$ cat src/rtl/serial_word_port.sv
// Lane-serial host port onto an operand register file: load a word, shift it out/in
// LANES bits per beat, commit it back, with beat counting and error detection.
module serial_word_port #(
    parameter int WIDTH  = 198,
    parameter int LANES  = 1,
    parameter int ADDR_W = 6,
    parameter int DEPTH  = 64,
    parameter int STRICT = 1
) (
    input  logic              clk,
    input  logic              reset,
    input  logic              sel,
    input  logic [ADDR_W-1:0] addr,
    input  logic              update,
    input  logic              ready,
    input  logic              w,
    input  logic [LANES-1:0]  i,
    output logic [LANES-1:0]  o,
    output logic              full,
    output logic              err,
    output logic              mem_en,
    output logic [ADDR_W-1:0] mem_addr,
    output logic              mem_wr,
    output logic [WIDTH-1:0]  mem_wdata,
    input  logic [WIDTH-1:0]  mem_rdata
);

    localparam int BEATS = WIDTH / LANES;
    localparam int CNT_W = $clog2(BEATS + 1);
    localparam logic [CNT_W-1:0] BEATS_C = CNT_W'(BEATS);
    localparam logic [CNT_W-1:0] CNT_ONE = CNT_W'(1);

    // Host strobes are single-cycle commands sampled on each rising edge while sel
    // is high; there is no backpressure. Precedence: update&&w conflict, bad address,
    // update, w, ready. mem_wr is a registered one-cycle strobe carrying mem_wdata.

    logic [WIDTH-1:0] sh, sh_d;
    logic [CNT_W-1:0] cnt, cnt_d;
    logic             err_d;
    logic             wr_d;
    logic             at_end;
    logic             bad_addr;

    assign at_end   = (cnt == BEATS_C);
    assign bad_addr = (32'(addr) >= DEPTH);

    always_ff @(posedge clk or negedge reset) begin
        if (!reset) begin
            sh     <= '0;
            cnt    <= '0;
            err    <= 1'b0;
            mem_wr <= 1'b0;
        end else begin
            sh     <= sh_d;
            cnt    <= cnt_d;
            err    <= err_d;
            mem_wr <= wr_d;
        end
    end

    always_comb begin
        sh_d  = sh;
        cnt_d = cnt;
        err_d = err;
        wr_d  = 1'b0;
        if (sel) begin
            if (update && w) begin
                err_d = 1'b1;
            end else if (bad_addr && (update || w)) begin
                err_d = 1'b1;
            end else if (update) begin
                sh_d  = mem_rdata;
                cnt_d = '0;
                err_d = 1'b0;
            end else if (w) begin
                // Commit the word as it stands; a same-cycle ready beat is dropped.
                if (at_end || (STRICT == 0)) wr_d = 1'b1;
                else                         err_d = 1'b1;
            end else if (ready) begin
                sh_d = {i, sh[WIDTH-1:LANES]};
                if (at_end) err_d = 1'b1;
                else        cnt_d = cnt + CNT_ONE;
            end
        end
    end

    assign o         = sh[LANES-1:0];
    assign full      = at_end;
    assign mem_en    = sel;
    assign mem_addr  = addr;
    assign mem_wdata = sh;

endmodule

$ cat config.mk
export PLATFORM = asap7
export DESIGN_NAME = serial_word_port
export DESIGN_NICKNAME = d
export VERILOG_FILES = /design/src/rtl/serial_word_port.sv
export SDC_FILE = /design/constraint.sdc
export NUM_CORES = 1
export LEC_CHECK = 0
export ABC_AREA = 1
export BUFFER_PORTS_ARGS = -buffer_cell BUFx2_ASAP7_75t_R
export CELL_PAD_IN_SITES_DETAIL_PLACEMENT = 0
export CELL_PAD_IN_SITES_GLOBAL_PLACEMENT = 1
export CORE_ASPECT_RATIO = 0.7
export CORE_UTILIZATION = 30
export CORNER = WC
export DETAILED_ROUTE_END_ITERATION = 10
export PLACE_DENSITY_LB_ADDON = 0.1
export RECOVER_POWER = 25
export REMOVE_ABC_BUFFERS = 1
export SLEW_MARGIN = 10
export SYNTH_ARGS = -nofsm -noshare
export SYNTH_HDL_FRONTEND = slang
export SYNTH_SLANG_ARGS = --single-unit
$ cat constraint.sdc
# times in ps, capacitances in fF
create_clock -name clk -period 1020 [get_ports clk]
set_input_delay 102 -clock clk [delete_from_list [all_inputs] [get_ports clk]]
set_output_delay 102 -clock clk [all_outputs]
set_load 3 [all_outputs]
# Word level (Yosys, flattened, before mapping)
# Index checks and enable logic that the tools add are counted.
dict set report classes {
  n_mux 18
  reduce_logical 7
  shifts 0
  n_eq_ne 4
  magnitude_cmp 0
  n_addsub 1
  mul 0
  div_mod_pow 0
  n_bitwise 1
}
# cell n
set op_table {}
lappend op_table {{198-bit two-way mux} 3}
lappend op_table {{8-bit two-way mux} 4}
lappend op_table {{1-bit two-way mux} 11}
lappend op_table {{8-bit by 1-bit adder with 8-bit output, second input constant} 1}
lappend op_table {{8-bit equality test, second input constant} 1}
lappend op_table {{4-bit AND reduction} 2}
lappend op_table {{4-bit nonzero test} 2}
lappend op_table {{5-bit AND reduction} 1}
lappend op_table {{2-bit != test, second input constant} 2}
lappend op_table {{4-bit by 3-bit != test with 1-bit output, second input constant} 1}
lappend op_table {{2-bit nonzero test} 1}
lappend op_table {{1-bit logical AND} 1}
lappend op_table {{1-bit inverter} 1}
dict set report word_totals {
  inputBits 211
  regBits 208
  rom_bits 0
  latchBits 0
  output_inout_bits 209
  n_memories 0
  ram_bits 0
}

# Longest topological paths before layout
# Gate-level depths: netlist of run 1.
dict set report depth {
  ltp_word 6
  ltp_mapped 9
  mapped_depth_nobuf 8
}

# Worst setup path before layout of run 1
# Ideal clock, no wire load.
dict set report synth_path {
  path_kind {register to register}
  start {reg cnt[0]}
  end {reg cnt[1]}
  stages_incl_launch_ff 9
  required_ps 980.8
  slack_ps 630.8
  t_arrival_ps 349.9
  setup_ps 39.2
  path_buffers 1
  path_cell_list {DFFASRHQNx1 INVx2 NOR2x1 NAND2x1 NOR2x2 AOI21x1 BUFx6f NAND2x1 AOI22x1}
}
dict set report synth_between {
  elab_cells_between_ends 8
}
# item line_no
set synth_lines {}
lappend synth_lines {{start, declared} 38} ;# logic [CNT_W-1:0] cnt, cnt_d;
lappend synth_lines {{start signal, assigned} 55} ;# cnt <= cnt_d;
lappend synth_lines {{8-bit equality test} 44} ;# assign at_end = (cnt == BEATS_C);
lappend synth_lines {{named net full} 19} ;# output logic full,
lappend synth_lines {{2-bit != test (no source line)} --}
lappend synth_lines {{5-bit AND reduction (no source line)} --}
# The timed path passes the listed nets, and every way through them passes these cells. The select of a mux whose other input is x is not followed.
# A chain may end at the register's enable or synchronous reset.

==> flow_metrics.env, run 1 <==
export IMPL_status="finished, violations left"
export IMPL_path_cells="BUFx2, BUFx2, BUFx2"
export IMPL_worstSetupStartpointType="primary input"
export IMPL_clock_path_buffers=3
export IMPL_diodes=0
export IMPL_relSlewSlack=-0.797
export IMPL_detail_route_antenna_nets=0
export IMPL_ys_seq_elements=208
export IMPL_rows=73
export IMPL_report_final_hold_viol_count=0
export IMPL_yosysTopAreaCell="DFFASRHQNx1"
export IMPL_vias=13228
export IMPL_cp_common_cell="BUFx2"
export IMPL_finalMaxSlewViolations=147
export IMPL_vias_per_cell=6.26
export IMPL_route_detailed_drc=0
export IMPL_area_growth_pct=25.8
export IMPL_violations="max-slew violations"
export IMPL_period_needed_ps=564
export IMPL_synth_most_common_cell="AO21x1"
export IMPL_syn_area_um2=171
export IMPL_skew_ps=9.81
export IMPL_post_cts_setup_buffer_count=0
export IMPL_postRouteWirelength_mm=4.71
export IMPL_worst_pin_slew_ps=575
export IMPL_synth_top_cell_area_share=0.460
export IMPL_fin_hold_ws_ps=31.2
export IMPL_nNetsFinal=2132
export IMPL_die_area_um2=673
export IMPL_p_sw_frac=0.355
export IMPL_cap_violations=0
export IMPL_tns_ps=0
export IMPL_synth_async_reset_ratio=1.00
export IMPL_critical_path_max_stage_delay_ps=288
export IMPL_track_usage=0.0817
export IMPL_htree_levels=1
export IMPL_gp_congestion=0.543
export IMPL_die_h_um=22.0
export IMPL_crit_path_end_kind="asynchronous set/reset pin"
export IMPL_core_um2=562
export IMPL_grt_start_max_net_pins=145
export IMPL_ys_flop_type="DFFASRHQNx1"
export IMPL_critPathSlowestCell="BUFx2"
export IMPL_port_buffers=407
export IMPL_ir_worst_vdd_uv=926
export IMPL_ios=420
export IMPL_initial_core_util=0.305
export IMPL_wl_per_cell_um=2.23
export IMPL_p_switching_mw=0.214
export IMPL_required_ps=1161
export IMPL_cts_buffers=14
export IMPL_cts_root_buf="BUFx8"
export IMPL_leakagePower_nw=2200
export IMPL_grt_pass1_vias=12528
export IMPL_clock_fmax_mhz=1770
export IMPL_synth_seq_area_share=0.460
export IMPL_drtPass1Iterations=4
export IMPL_synth_common_cells="AO21x1 (398), NOR2x1 (215), INVx1 (210), DFFASRHQNx1 (208), AND2x2 (201)"
export IMPL_grt_overflow=0
export IMPL_hpwl_mm=3.34
export IMPL_synth_area_leaders="DFFASRHQNx1 (46%), AO21x1 (20%), NOR2x1 (11%), AND2x2 (10%), INVx1 (5.4%)"
export IMPL_cp_arrival_ps=705
export IMPL_p_clk_frac=0.256
export IMPL_avgSynthCellArea_um2=0.125
export IMPL_ys_types=23
export IMPL_clk_pin_slew_worst_paths_ps=23
export IMPL_synth_warnings=1
export IMPL_p_per_area_mw_per_mm2=2800
export IMPL_setup_viol=0
export IMPL_intPower_mw=0.387
export IMPL_path_class="in2async"
export IMPL_reg2reg_depth=8
export IMPL_grt_pass1_wl_mm=6.96
export IMPL_drt_iter0_markers=254
export IMPL_worstPathMaxFanout=80
export IMPL_whs_path_depth=3
export IMPL_rsz0062_at_grt="no"
export IMPL_netlist_instances=1373
export IMPL_power_combinational_fraction=0.383
export IMPL_hp_class="in2reg"
export IMPL_cts_tree="done"
export IMPL_seqPwrFrac=0.360
export IMPL_finalCritPeriodShare=0.553
export IMPL_die_w_um=30.6
export IMPL_insertion_delay_ps=120
export IMPL_clkSinkCount=208
export IMPL_drive_gt1_frac=0.340
==> cell type report <==
class,instances,area [µm²]
sequential,208,78.8
fill,3107,346
tie,208,9.10
inverter,215,9.56
tap,183,5.34
clock buffer,19,5.03
clock inverter,5,0.437
multi-input combinational,851,75.2
timing repair buffer,423,32.1
==> worst max-delay path: cells and delay by family <==
kind,cells,cell delay [ps]
buffers and inverters,3,546
==> logic make-up after synthesis <==
| kind of cell | share of synthesized area |
|---|---|
| compound gates | 0.213 |
| buf+inv | 0.101 |
| flops | 0.460 |
| other cells | 0.000255 |
| simple gates | 0.226 |
==> per-layer routing <==
layer / GRT usage / vias up / routed length, µm
M6: 0.000552 / 0 / 2
M1: - / 5120 / -
M2: 0.181 / 7120 / 1820
M4: 0.0370 / 312 / 466
M7: 0 / - / 0
M5: 0.0306 / 8 / 317
M3: 0.155 / 668 / 2100
==> final timing paths <==
kind                         from  slack [ps]              to
setup reg to reg           cnt[0]         556          cnt[7]
max in group clk           cnt[0]         512            full
hold reg to reg               err          85             err
setup / recovery            reset         456   mem_wdata[92]
min in group asynchronous   reset         142  mem_wdata[197]
hold / removal                sel          31          mem_wr
==> registers in the layout (all words and copies together) (netlist names) <==
register   count
cnt            8
err            1
mem_wdata    198
mem_wr         1
==> power by group through the flow <==
| stage | Clock (mW) | Combinational [mW] | Sequential (mW) |
|---|---|---|---|
| finish | 0.155 | 0.231 | 0.217 |
| floorplan | 0 | 0.157 | 0.217 |
| detailed placement | 0 | 0.233 | 0.220 |
| CTS | 0.158 | 0.234 | 0.217 |
| global route | 0.164 | 0.245 | 0.220 |
| global placement | 0 | 0.233 | 0.220 |
==> per-stage QoR <==
| stage | util | power [mW] | instances | worst slack [ps] | area (µm²) |
|---|---|---|---|---|---|
| floorplan | - | 0.374 | 1482 | 50.4 | 173 |
| global route | 0.384 | 0.628 | 2112 | 397 | 216 |
| CTS | 0.382 | 0.609 | 2109 | 503 | 215 |
| global placement | 0.373 | 0.453 | 2085 | 405 | 209 |
| detailed placement | 0.373 | 0.453 | 2085 | 406 | 209 |
| finish | 0.384 | 0.603 | 2112 | 456 | 216 |
==> cell usage in the layout (no fill, tap or decap) <==
cell,count
BUFx3,3
NAND2x1,15
BUFx24,2
NOR3x1,1
AND4x1,1
OR2x2,1
AOI22x1,2
INVx4,1
BUFx8,5
INVx2,4
NOR2x1,215
BUFx2,412
DFFASRHQNx1,208
INVx1,210
NAND3x1,2
INVx8,1
AO21x1,398
AO21x2,1
INVx5,2
OAI21x1,2
BUFx10,2
NOR2x2,1
BUFx16f,12
AOI21x1,9
BUFx6f,6
AND3x1,2
TIEHIx1,208
AND2x2,201
INVx3,2
==> what timing repair did <==
| item | CTS | global route |
|---|---|---|
| gates resized for setup | 0 | 0 |
| hold buffers | 0 | 1 |
| endpoints found under the hold margin | 0 | 2 |
(Power assumes the default switching activity.)
==> run 2: changes to the inputs <==
==> constraint.sdc (replaced) <==
# times in ps, capacitances in fF
create_clock -name clk -period 480 [get_ports clk]
set_input_delay 48 -clock clk [delete_from_list [all_inputs] [get_ports clk]]
set_output_delay 48 -clock clk [all_outputs]
set_load 3 [all_outputs]
==> run 2 against run 1 <==
Compared with the run above: the run still ends with max-slew violations unresolved; critical path type is now reg2out; largest power group unchanged; cell count rose by 11%; critical path depth increased by 2; count of clock-buffer cells in the layout grew 3.
==> flow_metrics.env, run 2 (same netlist as run 1, synthesis figures left out) <==
export IMPL_status="finished, violations left"
export IMPL_violations="max-slew violations"
export IMPL_nNetsFinal=2359
export IMPL_drtPass1Iterations=3
export IMPL_largest_register_ffs=198
export IMPL_setup_slack_ps=28.8
export IMPL_top_usage_layer="M2"
export IMPL_ir_worst_vdd_uv=1860
export IMPL_clkSinkCount=208
export IMPL_placed_area_um2=212
export IMPL_setup_viol=0
export IMPL_htree_levels=1
export IMPL_cts_buffers=14
export IMPL_clock_path_buffers=3
export IMPL_hold_buffers=205
export IMPL_worstSetupStartpointType="register"
export IMPL_drive_gt1_frac=0.409
export IMPL_area_growth_pct=35.5
export IMPL_grt_overflow=0
export IMPL_grt_pass1_wl_mm=7.45
export IMPL_finalMaxSlewViolations=56
export IMPL_worstPathMaxFanout=4
export IMPL_drt_iter0_markers=240
export IMPL_path_class="reg2out"
export IMPL_r2r_start="cnt[0]"
export IMPL_port_buffers=407
export IMPL_p_per_area_mw_per_mm2=5630
export IMPL_wl_per_cell_um=2.14
export IMPL_cts_tree="done"
export IMPL_r2r_end="cnt[6]"
export IMPL_most_common_layout_cells="BUFx2 (626), AO21x1 (398), NOR2x1 (215)"
export IMPL_track_usage=0.0872
export IMPL_clock_fmax_mhz=2220
export IMPL_core_um2=562
export IMPL_reg2reg_depth=9
export IMPL_post_cts_setup_buffer_count=0
export IMPL_rsz0062_at_grt="no"
export IMPL_cap_violations=0
export IMPL_report_final_hold_viol_count=0
export IMPL_finalCritPeriodShare=0.940
export IMPL_period_needed_ps=451
export IMPL_hold_path_end="err"
export IMPL_leakagePower_nw=2420
export IMPL_rows=73
export IMPL_initial_core_util=0.305
export IMPL_grt_pass1_vias=13631
export IMPL_gr_usage_m3=0.170
export IMPL_insertion_delay_ps=118
export IMPL_vias=14417
export IMPL_route_detailed_drc=0
export IMPL_gp_congestion=0.548
export IMPL_grt_util_m4=0.0301
export IMPL_postRouteWirelength_mm=5.00
export IMPL_hp_start="sel"
export IMPL_die_area_um2=673
export IMPL_use_m2=0.204
export IMPL_preCtsSetupSlack_ps=62.8
export IMPL_hp_class="in2reg"
export IMPL_vias_per_cell=6.17
export IMPL_cp_arrival_ps=403
export IMPL_r2r_slack_ps=66
export IMPL_hpwl_mm=3.63
export IMPL_final_area_um2=232
export IMPL_final_common_cell="BUFx2"
export IMPL_die_w_um=30.6
export IMPL_cts_root_buf="BUFx8"
export IMPL_fillCellCount=3136
export IMPL_worst_pin_slew_ps=401
export IMPL_clk_pin_slew_worst_paths_ps=23
export IMPL_crit_path_end_kind="output port"
export IMPL_die_h_um=22.0
export IMPL_grt_start_max_net_pins=90
export IMPL_skew_ps=9.36
export IMPL_required_ps=432
export IMPL_ios=420
export IMPL_diodes=0
export IMPL_detail_route_antenna_nets=0
export IMPL_relSlewSlack=-0.255
export IMPL_whs_path_depth=4
[run 2: worst max-delay path, stage by stage, from the launching register on]
cell and delay [ps]:
DFFASRHQNx1 119, INVx2 38, NOR2x1 24, NAND2x1 34, NOR2x2 27, BUFx2 43
[run 2: final cells by class]
type                    count  area [µm²]  share of cell area
clock inverters             1      0.0729            0.000314
tie cells                 208        9.10              0.0392
flip-flops and latches    208        78.8               0.340
repair buffers            650        48.7               0.210
multi-input cells         851        75.2               0.324
clock buffers              22        5.38              0.0232
inverters                 215        9.56              0.0412
well taps                 183        5.34              0.0230
[run 2: how the worst max path moves through the flow]
stage,startpoint,depth (start not counted),slack (ps),endpoint
global route,cnt[0],5,11,full
finish,cnt[0],5,29,full
global placement,update,6,69,mem_wdata[176]
CTS,cnt[0],5,20,full
floorplan,w,5,-436,mem_wdata[0]
detailed placement,update,6,63,mem_wdata[116]
[run 2: where the power goes]
| group | switching (mW) | total (mW) | internal (mW) | leakage, nW |
|---|---|---|---|---|
| clock | 0.148 | 0.329 | 0.181 | 115 |
| sequential | 0.0524 | 0.461 | 0.408 | 453 |
| combinational | 0.259 | 0.517 | 0.257 | 1850 |
| total | 0.459 | 1.31 | 0.846 | 2420 |
[run 2: stage by stage]
step | std cells | utilization | hold WS (ps) | power, mW | setup TNS, ps
finish | 2338 | 0.413 | 7.49 | 1.31 | 0
CTS | 2337 | 0.414 | 2.37 | 1.32 | 0
global route | 2338 | 0.413 | 1.09 | 1.36 | 0
detailed placement | 2109 | 0.377 | 77.4 | 0.967 | 0
floorplan | 1482 | - | 19.8 | 0.793 | -88683
global placement | 2109 | 0.377 | 77.2 | 0.967 | 0
[run 2: layer usage]
metal / routed length, µm / vias to the layer above
M7: 0 / -
M6: 1 / 0
M5: 265 / 6
M4: 412 / 292
M3: 2260 / 719
M2: 2050 / 7827
M1: - / 5573
